===== src/rtl/clock_gating_pkg.sv =====
// Shared types and default constants for the multi-channel clock gate.
// The state enum is 2 bits wide so each channel FSM costs two flops.
package clock_gating_pkg;

  typedef enum logic [1:0] {
    ST_OFF  = 2'b00,
    ST_WAKE = 2'b01,
    ST_RUN  = 2'b10,
    ST_HOLD = 2'b11
  } cg_state_e;

  localparam int DEF_NUM_CH      = 4;
  localparam int DEF_IDLE_CNT_W  = 4;
  localparam int DEF_WAKE_CYCLES = 2;
  localparam int WAKE_CNT_W      = 4;

endpackage


===== src/rtl/cg_latch_cell.sv =====
// One gated-clock cell: negative-level latch on the enable followed by an AND.
// The enable only changes while the clock is low, so a high phase is never cut short.
module cg_latch_cell (
  input  logic i_clk,
  input  logic i_en,
  output logic o_gclk
);

  logic r_en_lat;

  // Enable latch, transparent during the low phase of the source clock
  always_latch begin
    if (!i_clk) begin
      r_en_lat <= i_en;
    end
  end

  assign o_gclk = i_clk & r_en_lat;

endmodule


===== src/rtl/multi_channel_clock_gate.sv =====
// Per-channel idle-based clock gating: each channel runs its own RUN/HOLD/OFF/WAKE FSM,
// and a latch+AND cell per channel produces the gated clock from the registered enable.
module multi_channel_clock_gate
  import clock_gating_pkg::*;
#(
  parameter int NUM_CH      = DEF_NUM_CH,
  parameter int IDLE_CNT_W  = DEF_IDLE_CNT_W,
  parameter int WAKE_CYCLES = DEF_WAKE_CYCLES
) (
  input  logic                  clk,
  input  logic                  rst_n,
  input  logic [NUM_CH-1:0]     clk_enable,
  input  logic [IDLE_CNT_W-1:0] idle_thresh,
  input  logic                  test_en,
  output logic [NUM_CH-1:0]     gated_clock,
  output logic [NUM_CH-1:0]     ch_ready
);

  localparam logic [IDLE_CNT_W-1:0] IDLE_ZERO = IDLE_CNT_W'(1'b0);
  localparam logic [IDLE_CNT_W-1:0] IDLE_ONE  = IDLE_CNT_W'(1'b1);
  localparam logic [WAKE_CNT_W-1:0] WAKE_ONE  = WAKE_CNT_W'(1'b1);
  localparam logic [WAKE_CNT_W-1:0] WAKE_LOAD = WAKE_CNT_W'(WAKE_CYCLES);

  cg_state_e               r_state    [NUM_CH];
  logic [IDLE_CNT_W-1:0]   r_idle_cnt [NUM_CH];
  logic [WAKE_CNT_W-1:0]   r_wake_cnt [NUM_CH];
  logic [NUM_CH-1:0]       r_gate_en;
  logic [NUM_CH-1:0]       r_ch_ready;
  logic [NUM_CH-1:0]       w_gate_d;

  // Channel FSMs with registered gate enable and ready flags
  always_ff @(posedge clk) begin
    if (!rst_n) begin
      for (int i = 0; i < NUM_CH; i++) begin
        r_state[i]    <= ST_OFF;
        r_idle_cnt[i] <= IDLE_ZERO;
        r_wake_cnt[i] <= WAKE_CNT_W'(1'b0);
      end
      r_gate_en  <= '0;
      r_ch_ready <= '0;
    end else begin
      for (int i = 0; i < NUM_CH; i++) begin
        case (r_state[i])
          ST_RUN: begin
            if (!clk_enable[i]) begin
              if (idle_thresh == IDLE_ZERO) begin
                r_state[i]    <= ST_OFF;
                r_gate_en[i]  <= 1'b0;
                r_ch_ready[i] <= 1'b0;
              end else begin
                r_state[i]    <= ST_HOLD;
                r_idle_cnt[i] <= idle_thresh;
                r_gate_en[i]  <= 1'b1;
                r_ch_ready[i] <= 1'b1;
              end
            end else begin
              r_state[i]    <= ST_RUN;
              r_gate_en[i]  <= 1'b1;
              r_ch_ready[i] <= 1'b1;
            end
          end
          ST_HOLD: begin
            // A returning request cancels the countdown without ever gating
            if (clk_enable[i]) begin
              r_state[i]    <= ST_RUN;
              r_gate_en[i]  <= 1'b1;
              r_ch_ready[i] <= 1'b1;
            end else if (r_idle_cnt[i] == IDLE_ONE) begin
              r_state[i]    <= ST_OFF;
              r_idle_cnt[i] <= IDLE_ZERO;
              r_gate_en[i]  <= 1'b0;
              r_ch_ready[i] <= 1'b0;
            end else begin
              r_state[i]    <= ST_HOLD;
              r_idle_cnt[i] <= r_idle_cnt[i] - IDLE_ONE;
              r_gate_en[i]  <= 1'b1;
              r_ch_ready[i] <= 1'b1;
            end
          end
          ST_OFF: begin
            if (clk_enable[i]) begin
              r_state[i]    <= ST_WAKE;
              r_wake_cnt[i] <= WAKE_LOAD;
              r_gate_en[i]  <= 1'b1;
              r_ch_ready[i] <= 1'b0;
            end else begin
              r_state[i]    <= ST_OFF;
              r_gate_en[i]  <= 1'b0;
              r_ch_ready[i] <= 1'b0;
            end
          end
          ST_WAKE: begin
            r_wake_cnt[i] <= r_wake_cnt[i] - WAKE_ONE;
            r_gate_en[i]  <= 1'b1;
            if (r_wake_cnt[i] == WAKE_ONE) begin
              r_state[i]    <= ST_RUN;
              r_ch_ready[i] <= 1'b1;
            end else begin
              r_state[i]    <= ST_WAKE;
              r_ch_ready[i] <= 1'b0;
            end
          end
          default: begin
            r_state[i]    <= ST_OFF;
            r_idle_cnt[i] <= IDLE_ZERO;
            r_wake_cnt[i] <= WAKE_CNT_W'(1'b0);
            r_gate_en[i]  <= 1'b0;
            r_ch_ready[i] <= 1'b0;
          end
        endcase
      end
    end
  end

  assign w_gate_d = r_gate_en | {NUM_CH{test_en}};
  assign ch_ready = r_ch_ready;

  for (genvar g = 0; g < NUM_CH; g++) begin : g_cell
    cg_latch_cell u_cell (
      .i_clk  (clk),
      .i_en   (w_gate_d[g]),
      .o_gclk (gated_clock[g])
    );
  end

endmodule


===== config.mk =====
export PLATFORM = asap7
export DESIGN_NAME = multi_channel_clock_gate
export DESIGN_NICKNAME = d
export VERILOG_FILES = /design/src/rtl/clock_gating_pkg.sv /design/src/rtl/cg_latch_cell.sv /design/src/rtl/multi_channel_clock_gate.sv
export SDC_FILE = /design/constraint.sdc
export NUM_CORES = 1
export LEC_CHECK = 0
export BUFFER_PORTS_ARGS = -buffer_cell BUFx2_ASAP7_75t_R
export CORE_MARGIN = 1
export CORE_UTILIZATION = 45
export CORNER = BC
export CTS_CLUSTER_SIZE = 14
export DETAILED_ROUTE_END_ITERATION = 16
export PLACE_DENSITY = 0.7
export REMOVE_ABC_BUFFERS = 1
export SYNTH_ARGS = -nofsm -noshare
export SYNTH_HDL_FRONTEND = slang
export SYNTH_SLANG_ARGS = --single-unit

===== constraint.sdc =====
# times in ps, capacitances in fF
create_clock -name clk -period 270 [get_ports clk]
set_clock_uncertainty 20 [all_clocks]
set_input_delay 27 -clock clk [delete_from_list [all_inputs] [get_ports clk]]
set_output_delay 27 -clock clk [all_outputs]
set_load 0.5 [all_outputs]

# Yosys cells after proc, flatten, opt, wreduce, memory -nomap -nowiden
# Memories as Yosys holds them, arrays and structs flattened.
# Cells that the tools add are included.
dict set report totals {
  register_bits 8
  in_bits 11
  output_inout_bits 8
  memories 3
  latch_bits 4
  ram_bits 40
}
dict set report op_classes {
  n_eq_ne 20
  n_bitwise 65
  mux 255
  reduce_logical 5
  addsub 8
}
# memory depth width read_ports rd_ports_with_merged_regs write_ports line
set mem_list {}
lappend mem_list {r_idle_cnt 4 4 4 0 4 multi_channel_clock_gate.sv:25} ;# logic [IDLE_CNT_W-1:0] r_idle_cnt [NUM_CH];
lappend mem_list {r_wake_cnt 4 4 4 0 4 multi_channel_clock_gate.sv:26} ;# logic [WAKE_CNT_W-1:0] r_wake_cnt [NUM_CH];
lappend mem_list {r_state 4 2 4 0 4 multi_channel_clock_gate.sv:24} ;# cg_state_e r_state [NUM_CH];
# cell count
set op_table {}
lappend op_table {{1-bit two-way mux} 187}
lappend op_table {{2-bit two-way mux} 40}
lappend op_table {{4-bit two-way mux} 20}
lappend op_table {{1-bit bitwise OR} 60}
lappend op_table {{4-bit by 1-bit equality test with 1-bit output, second input constant} 8}
lappend op_table {{1-bit one-hot mux with 4 select lines} 8}
lappend op_table {{4-bit by 1-bit subtractor with 4-bit output, second input constant} 8}
lappend op_table {{2-bit equality test, second input constant} 8}
lappend op_table {{2-bit by 1-bit equality test with 1-bit output, second input constant} 4}
lappend op_table {{2-bit zero test} 4}
lappend op_table {{1-bit bitwise AND} 4}
lappend op_table {{4-bit zero test} 1}
lappend op_table {{4-bit bitwise OR} 1}

# Depth between registers and ports, before layout
# Gate-level depths: netlist (run 1).
dict set report logic_depth {
  ltp_word 16
  ltp_mapped 7
  ltp_nobuf 5
}

# Modules after synthesis
# Synthesis (run 1) repeated with hierarchy kept, for this count alone.
dict set report unflattened {
  hier_cells 330
  hier_area_um2 40.780
}
# mod cells_per_inst area_each_um2 n_inst seq_area_each_um2
set modules_own_cells {}
lappend modules_own_cells {multi_channel_clock_gate 322 39.322 1 13.997}
lappend modules_own_cells {cg_latch_cell 2 0.364 4 0.000}

==> results of run 1 <==
==> what timing repair did <==
item                                    in CTS  in global routing
endpoints found under the setup margin       8                  8
hold buffers                                26                  0
hold endpoints to repair                    46                  0
resized for setup                            4                  0
==> routing by layer <==
metal  vias to the layer above  track usage, %  wire (um)
M7                           -               0          0
M6                           0               0          0
M5                           0            2.81         22
M4                          22            2.48         44
M3                         129            12.4        327
M2                        1604            13.9        282
M1                        1228               -          -
==> final cells by class <==
cell class,count,area [um^2],area share [%]
inverter,45,2.03,4.37
timing repair buffer,41,3.06,6.60
tap,68,1.98,4.28
multi-input combinational,218,22.4,48.4
clock buffer,16,2.00,4.31
sequential,52,14.9,32.1
==> power groups by stage <==
stage	registers, mW	clock network, mW	logic (mW)
2_1_floorplan	0.355	0.0180	0.142
3_3_place_gp	0.358	0.0352	0.162
3_5_place_dp	0.358	0.0352	0.163
4_1_cts	0.347	0.308	0.173
5_1_grt	0.350	0.319	0.181
6_report	0.347	0.304	0.173
==> per-stage QoR <==
| stage | hold slack, ps | setup TNS (ps) | utilization [%] | setup slack, ps | area (um^2) |
|---|---|---|---|---|---|
| floorplan | 6.46 | 0 | - | 47.5 | 39.3 |
| global placement | 18.8 | 0 | 49.3 | 35.3 | 42.8 |
| detailed placement | 18.7 | 0 | 49.3 | 34.8 | 42.8 |
| CTS | 0.360 | -119 | 53.4 | -31.2 | 46.4 |
| global route | 0.394 | -133 | 53.4 | -34.5 | 46.4 |
| finish | 2.60 | -113 | 53.4 | -28.8 | 46.4 |
==> layout by cell type (no fill, tap or decap), types with 5 or more instances in the layout <==
cell,count
OA21x2,30
OR3x1,7
AOI21x1,8
AND2x2,11
OR4x1,5
OAI21x1,5
DFFHQNx1,48
AO21x1,42
OA211x2,9
AND3x1,20
AO22x1,7
INVx1,44
NOR2x1,14
XOR2x2,5
NAND2x1,21
AND4x1,10
OAI22x1,5
BUFx2,49
==> kinds of logic after synthesis <==
kind of cell / count (synthesis)
buffers and inverters: 61
and+or+nand+nor: 94
DFF: 48
xor gates and xnor gates: 8
latches: 4
AOI/OAI and AO/OA: 116
==> state kept, by name (all words and copies together), names as in the netlist <==
signal	flops
g_cell.u_cell.r_en_lat	4
ch_ready	4
r_state	8
r_wake_cnt	16
r_idle_cnt	16
r_gate_en	4
==> path summary, 6_finish.rpt <==
check / slack (ps) / cells past startpoint / to / start
setup / recovery: -29 / 2 / gated_clock[3] / g_cell[3].u_cell.r_en_lat
hold / removal: 3 / 4 / ch_ready[0] / clk_enable[0]
setup reg to reg: 57 / 6 / r_idle_cnt[3][2] / r_state[3][1]
hold reg to reg: 14 / 1 / g_cell[3].u_cell.r_en_lat / r_gate_en[3]
==> worst min-delay path: cells and delay by family <==
family / cells / cell delay (ps)
buffers and inverters: 3 / 42
AOI/OAI and AO/OA: 1 / 22
==> metrics.md, run 1 <==
| Metric | Value |
|---|---|
| Status | finished, violations left |
| Failing checks | setup timing |
| WP data arrival | ~250 ps |
| Final Worst Setup Slack | -28.8 ps |
| Type of element capturing the critical path | primary output |
| Pins Over Slew Limit | 0 |
| Yosys top cell area share | 34.4% |
| DRC viols | 0 |
| Largest net degree at the start of global routing | 28 |
| Slew @ Worst Pin | approximately 57 ps |
| Cells after synthesis | approximately 330 |
| Pint | 0.601 mW |
| GRT Total Usage | under 10% |
| Leakage power | ~28 nW |
| Die width | ~12 um |
| Hold Vio Cnt, Final | 0 |
| Clk network pwr share | 36.9% |
| Cell taking the most area after synthesis | DFFHQNx1 |
| DR WL/cell | 1.54 um |
| Final ANT Viol Nets | 0 |
| Pwr/cell area | 17,800 nW/um^2 |
| Area Overhead vs Synth | 14.0% |
| Synth area leaders | DFFHQNx1 (34%), AO21x1 (9.0%), OA21x2 (7.5%) |
| Adder-cell area share of the yosys netlist | 0% |
| Post-synthesis area per instance | 0.123 um^2 |
| Via count | 2,983 |
| Number of synthesis warnings | 1 |
| Die height | about 12 um |
| Non-filler cells, final | 440 |
| Vias in the first global route | 2,681 |
| CP startpoint kind | latch |
| Port Buf Inserts | 18 |
| DP HPWL | 454 um |
| Switching fraction of total power | between 20 and 30% |
| Ports | 19 |
| Max capacitance violation total | 0 |
| VDD IR max | around 0.0064 V |
| Sw Pwr | roughly 0.22 mW |
| CTS tree | built |
| Fraction of layout cells with a size suffix above 1 | ~33% |
| CORE AREA | between 80 and 90 um^2 |
| Slew margin rel. | 82.0% |
| Crit path max fanout | 1 |
| XOR/XNOR Fraction of Synth Area | under 10% |
| Setup violators final | 8 |
| Reg clk slew, reported paths | 35 ps |
| Max incr delay on CP | around 36 ps |
| Yosys reg bits | 52 |
| Worst hold path type | input pin to flop |
| Cell area after synthesis | ~41 um^2 |
| First-pass GRT wire length | approximately 1100 um |
| Most common cell in the netlist | DFFHQNx1 |
| Synth unique cells | 34 |
| Ys async rst share | 0% |
| Layout filler cell count | between 400 and 500 |
| GR Overflow Total | 0 |
| Crit path cell chain | AND2x2 -> BUFx3 |
| Register share of total power | a little over two fifths |
| RSZ-0062 raised after global routing | true |
| Compound-Gate Fraction of Synth Area | approximately 31% |
| DRT iter0 DRCs | 107 |
| Drt first pass iters | 3 |
| Ant. Diodes | 0 |
| Largest family of logic cells by synthesized area | compound AO/OA/AOI/OAI gates |
| Initial Util | about 47% |
| Worst-Skew Late Latency | ~56 ps |
| Post-Route WL | just under 700 um |
| Simple-gate share of the synthesized area | between 20% and 30% |
| Comb power frac | between 20% and 30% |
| WP buf/inv | 1 |
| Post-CTS setup buffer count | 0 |
| Core Rows | 34 |
| Post-Place Cells | ~400 |
| Die area | roughly 130 um^2 |
| Post-synth top cells | DFFHQNx1 (48), INVx1 (44), AO21x1 (42) |
| Total power | between 0.8 and 0.9 mW |
| Top Family by Delay on Critical Path | latches |
| Required @ worst endpoint | 223 ps |
| Final Wtd Congestion | between 0.5 and 0.6 |
| WS Path Type | latch to primary output |
| Crit path max-delay cell type | DLLx1 |
| Post-synth top flop | DFFHQNx1 |
| Final #Nets | approximately 380 |
| DR vias/cell | a little under 7 |
Power figures use the tool's default switching activity.
==> run 2: changes to the inputs <==
--- a/config.mk
+++ b/config.mk
@@ -12,6 +12,7 @@
 export CTS_CLUSTER_SIZE = 14
 export DETAILED_ROUTE_END_ITERATION = 16
 export PLACE_DENSITY = 0.7
+export RECOVER_POWER = 100
 export REMOVE_ABC_BUFFERS = 1
 export SYNTH_ARGS = -nofsm -noshare
 export SYNTH_HDL_FRONTEND = slang
==> run 2 against run 1 <==
  * The flow still finishes with violations (setup timing)
  * Combinational power about the same
  * Clock power about the same
  * Design area about the same
  * Non-clock buffer count unchanged
  * Routed wire length up 0.15%
  * Die area unchanged
  * Sequential power about the same
  * Critical path depth unchanged
  * Register-to-register slack worse by 3 ps
  * Critical path type unchanged
==> metrics.md, run 2 (same netlist as run 1, synthesis figures left out) <==
| Metric | Value |
|---|---|
| Final ANT Viol Nets | 0 (unchanged) |
| CP startpoint kind | latch |
| Slew @ Worst Pin | 57.5 ps (-0.0000610 ps) |
| Die width | 11.5 um (unchanged) |
| Cells on worst reg2reg path | 6 (unchanged) |
| DP HPWL | 454 um (unchanged) |
| Crit path max-delay cell type | DLLx1 |
| Status | finished, violations left |
| Die height | 11.5 um (unchanged) |
| Endpoint of the worst-slack reg-to-reg timing path | r_idle_cnt[3][2] |
| CTS tree | built |
| Max incr delay on CP | 36 ps (about the same) |
| DR WL/cell | 1.54 um (+0.15%) |
| VDD IR max | 0.00644 V (about the same) |
| Ports | 19 (unchanged) |
| Vias in the first global route | 2,681 (unchanged) |
| Area Overhead vs Synth | 14.0% (about the same) |
| Failing checks | setup timing |
| DRT iter0 DRCs | 111 (+3.7%) |
| Final #Nets | 382 (unchanged) |
| WS Path Type | latch to primary output |
| Slew margin rel. | 82.0% (unchanged) |
| Final Util | 53.4% (about the same) |
| Place WS | 34.8 ps (unchanged) |
| GR Overflow Total | 0 (unchanged) |
| Port Buf Inserts | 18 (unchanged) |
| Crit path cell chain | AND2x2 -> BUFx3 |
| Fraction of layout cells with a size suffix above 1 | 33.1% (-0.27 points) |
| Die area | 132 um^2 (unchanged) |
| Ant. Diodes | 0 (unchanged) |
| Initial Util | 46.9% (unchanged) |
| Largest net degree at the start of global routing | 28 (unchanged) |
| Worst Setup EP | gated_clock[3] |
| Crit path max fanout | 1 (unchanged) |
| Core Rows | 34 (unchanged) |
| Largest regs | r_idle_cnt x16, r_wake_cnt x16, r_state x8 |
| Final Wtd Congestion | 0.511 (unchanged) |
| DR vias/cell | 6.75 (-0.44%) |
| Setup violators final | 8 (unchanged) |
| Worst-Skew Late Latency | 56 ps (about the same) |
| GRT Total Usage | 6.45% (unchanged) |
| Reg-to-Reg Start | r_state[3][1] |
| RSZ-0062 raised after global routing | true |
| Post-Route WL | 678 um (+0.15%) |
| First-pass GRT wire length | 1130 um (unchanged) |
| WP data arrival | 252 ps (about the same) |
| Post-CTS setup buffer count | 0 (unchanged) |
| Max capacitance violation total | 0 (unchanged) |
| Total power | 0.825 mW (about the same) |
| Drt first pass iters | 4 (+1) |
| Leakage power | 28.1 nW (about the same) |
| Hold Vio Cnt, Final | 0 (unchanged) |
| Pins Over Slew Limit | 0 (unchanged) |
| DRC viols | 0 (unchanged) |
| Required @ worst endpoint | 223 ps (about the same) |
| Flop-to-flop setup slack | 55 ps (-3 ps) |
| Most frequent cells in the layout | BUFx2 (49), DFFHQNx1 (48), INVx1 (44) |
| Final Worst Setup Slack | -28.9 ps (-0.0144 ps) |
| Type of element capturing the critical path | primary output |
| Reg clk slew, reported paths | 35 ps (about the same) |
| Via count | 2,970 (-0.44%) |
| Crit path launch | g_cell[3].u_cell.r_en_lat |
| Worst hold path type | input pin to flop |
| CORE AREA | 86.8 um^2 (unchanged) |
| Pwr/cell area | 17,800 nW/um^2 (about the same) |
| Setup_tns | -113 ps (-0.218 ps) |
| Commonest non-fill, non-tap cell in the layout | BUFx2 |
## run 2: changes by cell type in the layout (fill, tap and decap cells not counted)
cell / change
AND4x2: -1
AND4x1: +1
## run 2: how the worst min path moves through the flow
stage / startpoint / endpoint / depth (start not counted)
2_1_floorplan: rst_n / ch_ready[2] / 1
3_3_place_gp: r_gate_en[2] / g_cell[2].u_cell.r_en_lat / 1
3_5_place_dp: r_gate_en[1] / g_cell[1].u_cell.r_en_lat / 1
4_1_cts: clk_enable[0] / r_idle_cnt[0][2] / 5
5_1_grt: clk_enable[0] / ch_ready[0] / 4
6_report: clk_enable[0] / ch_ready[0] / 4
## run 2: where the power goes
group / leakage (nW) / internal [mW] / switching, mW / total (mW)
Sequential: 8.18 / 0.318 / 0.0294 / 0.347
Combinational: 17.9 / 0.0960 / 0.0769 / 0.173
Clock: 2.03 / 0.187 / 0.118 / 0.304
## run 2: repair_timing
action	CTS	global route
endpoints found under the hold margin	46	0
pin swaps	0	0
setup endpoints to repair	8	8
gates resized for setup	4	0
hold buffers	26	0
## run 2: worst max-delay path, delay by kind of cell (launching register included)
family / cells / cell delay, ps
latches: 1 / 36
AND/OR/NAND/NOR: 1 / 14
buffers and inverters: 1 / 11
## run 2: per-layer routing
| metal | wire length, um | up-vias | track usage [%] |
|---|---|---|---|
| M1 | - | 1228 | - |
| M2 | 282 | 1598 | 13.9 |
| M3 | 328 | 123 | 12.4 |
| M4 | 45 | 21 | 2.48 |
| M5 | 22 | 0 | 2.81 |
| M6 | 0 | 0 | 0 |
| M7 | 0 | - | 0 |
## run 2: layout make-up
cell class / instances / area (um^2)
well taps: 68 / 1.98
flip-flops and latches: 52 / 14.9
repair buffers: 41 / 3.06
multi-input cells: 218 / 22.4
fillers: 453 / 40.4
clock buffers: 16 / 2.00
inverters: 45 / 2.03
## run 2: stage by stage
step | cell area (um^2) | hold WS [ps] | std cells
finish | 46.3 | 2.55 | 440
global route | 46.3 | 0.394 | 440
CTS | 46.4 | 0.360 | 440
detailed placement | 42.8 | 18.7 | 402
global placement | 42.8 | 18.8 | 402
floorplan | 39.3 | 6.46 | 315
==> run 3: changes to the inputs <==
==> constraint.sdc (replaced) <==
# times in ps, capacitances in fF
create_clock -name clk -period 355 [get_ports clk]
set_clock_uncertainty 20 [all_clocks]
set_input_delay 0 -clock clk [delete_from_list [all_inputs] [get_ports clk]]
set_output_delay 0 -clock clk [all_outputs]
set_load 0.5 [all_outputs]
==> run 3 against run 2 <==
  * The flow now finishes without violations
  * Combinational power is 19% lower
  * Die area is the same
  * Design area grew 3.7%
  * Global-route usage rose by 0.63 points
  * Sequential cell count unchanged
  * Register-to-register slack improved by 36 ps
  * Core utilization grew 2.0 points
  * Hold slack better by 1.6 ps
  * Final cell count increased by 8.0%
  * Via count is 5.6% higher
  * Critical path depth unchanged
  * Critical endpoint is now gated_clock[1]
==> metrics.md, run 3 (same netlist as run 1, synthesis figures left out) <==
| Metric | Value |
|---|---|
| Status | finished clean |
| Area Overhead vs Synth | 18.2% |
| DRT iter0 DRCs | 100 (-9.9%) |
| Total power | 0.561 mW (-32%) |
| Pins Over Slew Limit | 0 (unchanged) |
| Switching fraction of total power | 30.9% (+3.7 points) |
| Commonest non-fill, non-tap cell in the layout | BUFx2 |
| Min Hold Slack | 4.16 ps (+1.61 ps) |
| Core Rows | 34 (unchanged) |
| Top Family by Delay on Critical Path | latches |
| Largest regs | r_idle_cnt x16, r_wake_cnt x16, r_state x8 |
| Setup violators final | 0 (-8) |
| Non-filler cells, final | 475 (+8.0%) |
| Comb power frac | 24.9% (+3.9 points) |
| Most frequent cells in the layout | BUFx2 (88), DFFHQNx1 (48), INVx1 (44) |
| CP startpoint kind | latch |
| Type of element capturing the critical path | primary output |
| WP data arrival | 294 ps (+43 ps) |
| Initial Util | 46.9% (unchanged) |
| DRC viols | 0 (unchanged) |
| Pwr/cell area | 11,700 nW/um^2 (-34%) |
| Final #Nets | 417 (+9.2%) |
| WP buf/inv | 1 (unchanged) |
| RSZ-0062 raised after global routing | false |
| Post-Place Cells | 402 (unchanged) |
| WL M2 | 289 um (+2.5%) |
| Required @ worst endpoint | 335 ps (+112 ps) |
| Port Buf Inserts | 18 (unchanged) |
| Ports | 19 (unchanged) |
| Setup_tns | 0 ps (+113 ps) |
| Vias in the first global route | 2,918 (+8.8%) |
| Crit path max fanout | 1 (unchanged) |
| CORE AREA | 86.8 um^2 (unchanged) |
| Largest net degree at the start of global routing | 24 (-14%) |
| Via count | 3,135 (+5.6%) |
| Final Wtd Congestion | 0.525 (+2.7%) |
| Layout filler cell count | 474 (+4.6%) |
| Die area | 132 um^2 (unchanged) |
| Max capacitance violation total | 0 (unchanged) |
| Worst-Skew Late Latency | 56 ps (about the same) |
| Pint | 0.388 mW (-35%) |
| GRT Total Usage | 7.07% (+0.63 points) |
| DR vias/cell | 6.60 (-2.2%) |
| Max incr delay on CP | 36 ps (about the same) |
| Leakage power | 28.9 nW (+2.7%) |
| Final ANT Viol Nets | 0 (unchanged) |
| Sequential cell area | 14.9 um^2 (unchanged) |
| CTS tree | built |
| Clk network pwr share | 28.0% (-8.9 points) |
| Die height | 11.5 um (unchanged) |
| Routed wl M3 | 351 um (+7.0%) |
| Crit path cell chain | AND2x2 -> BUFx2 |
| WL M4 | 62 um (+38%) |
| Slew margin rel. | 82.0% (about the same) |
| Worst hold path type | input pin to flop |
| VDD IR max | 0.00357 V (-45%) |
| Reg clk slew, reported paths | 33 ps (-2 ps) |
| Drt first pass iters | 3 (-1) |
| WS Path Type | latch to primary output |
| Post-CTS sizing | 0 (-4) |
| Slew @ Worst Pin | 57.7 ps (+0.260 ps) |
| DP HPWL | 458 um (+0.86%) |
| GR Overflow Total | 0 (unchanged) |
| First-pass GRT wire length | 1250 um (+11%) |
| Sw Pwr | 0.173 mW (-23%) |
| Multi-input logic area | 22.4 um^2 (about the same) |
| Crit path max-delay cell type | DLLx1 |
| Die width | 11.5 um (unchanged) |
| Post-Route WL | 724 um (+6.8%) |
| Ant. Diodes | 0 (unchanged) |
| Final Instance Area | 48.1 um^2 (+3.7%) |
| Register share of total power | 47.1% (+5.0 points) |
| Fraction of layout cells with a size suffix above 1 | 38.6% (+5.5 points) |
| DR WL/cell | 1.52 um (-1.1%) |
| Hold Vio Cnt, Final | 0 (unchanged) |
| Placement-stage cell area | 42.7 um^2 (-0.14%) |
==> run 3: cell count changes in the layout (fill, tap and decap cells not counted), sizes merged <==
| cell | before | now |
|---|---|---|
| INV | 45 | 47 |
| BUF | 57 | 90 |
==> run 3: final cells by class <==
class                   instances  area share, %
repair buffers                 76           11.6
multi-input cells             218           46.6
flip-flops and latches         52           30.9
clock inverters                 2          0.364
clock buffers                  14           2.21
well taps                      68           4.12
inverters                      45           4.22
==> run 3: path summary, 6_finish.rpt <==
check,start,to,slack [ps],cells past startpoint
hold / removal,clk_enable[2],r_gate_en[2],4,7
setup reg to reg,r_gate_en[3],g_cell[3].u_cell.r_en_lat,90,2
hold reg to reg,r_gate_en[0],g_cell[0].u_cell.r_en_lat,18,1
setup / recovery,g_cell[1].u_cell.r_en_lat,gated_clock[1],41,2
==> run 3: stage by stage <==
| stage | setup WS (ps) | utilization, % |
|---|---|---|
| 6_report | 40.5 | 55.4 |
| 5_1_grt | 35.3 | 55.4 |
| 4_1_cts | 38.3 | 55.4 |
| 3_5_place_dp | 104 | 49.2 |
| 3_3_place_gp | 105 | 49.2 |
| 2_1_floorplan | 115 | - |
==> run 3: power by group through the flow <==
stage	clock network (mW)	logic (mW)	registers [mW]
finish	0.157	0.140	0.264
global route	0.166	0.147	0.266
floorplan	0.0137	0.108	0.270
CTS	0.159	0.139	0.264
global placement	0.0268	0.123	0.272
detailed placement	0.0268	0.124	0.272
==> run 3: worst register-to-register path, stage by stage, from the launching register on <==
cell and delay [ps]:
DFFHQNx1 41, NAND2x1 11, BUFx2 14
==> run 3: what timing repair did <==
action | CTS | global route
endpoints found under the hold margin | 52 | 0
hold buffers | 61 | 0
setup buffers | 0 | 0
==> run 3: layer usage <==
layer  GRT usage (%)  share of wire (%)
M2              16.3                 40
M3              13.4                 48
M4              2.57                8.6
M5              2.38                2.9
M6                 0                  0
M7                 0                  0
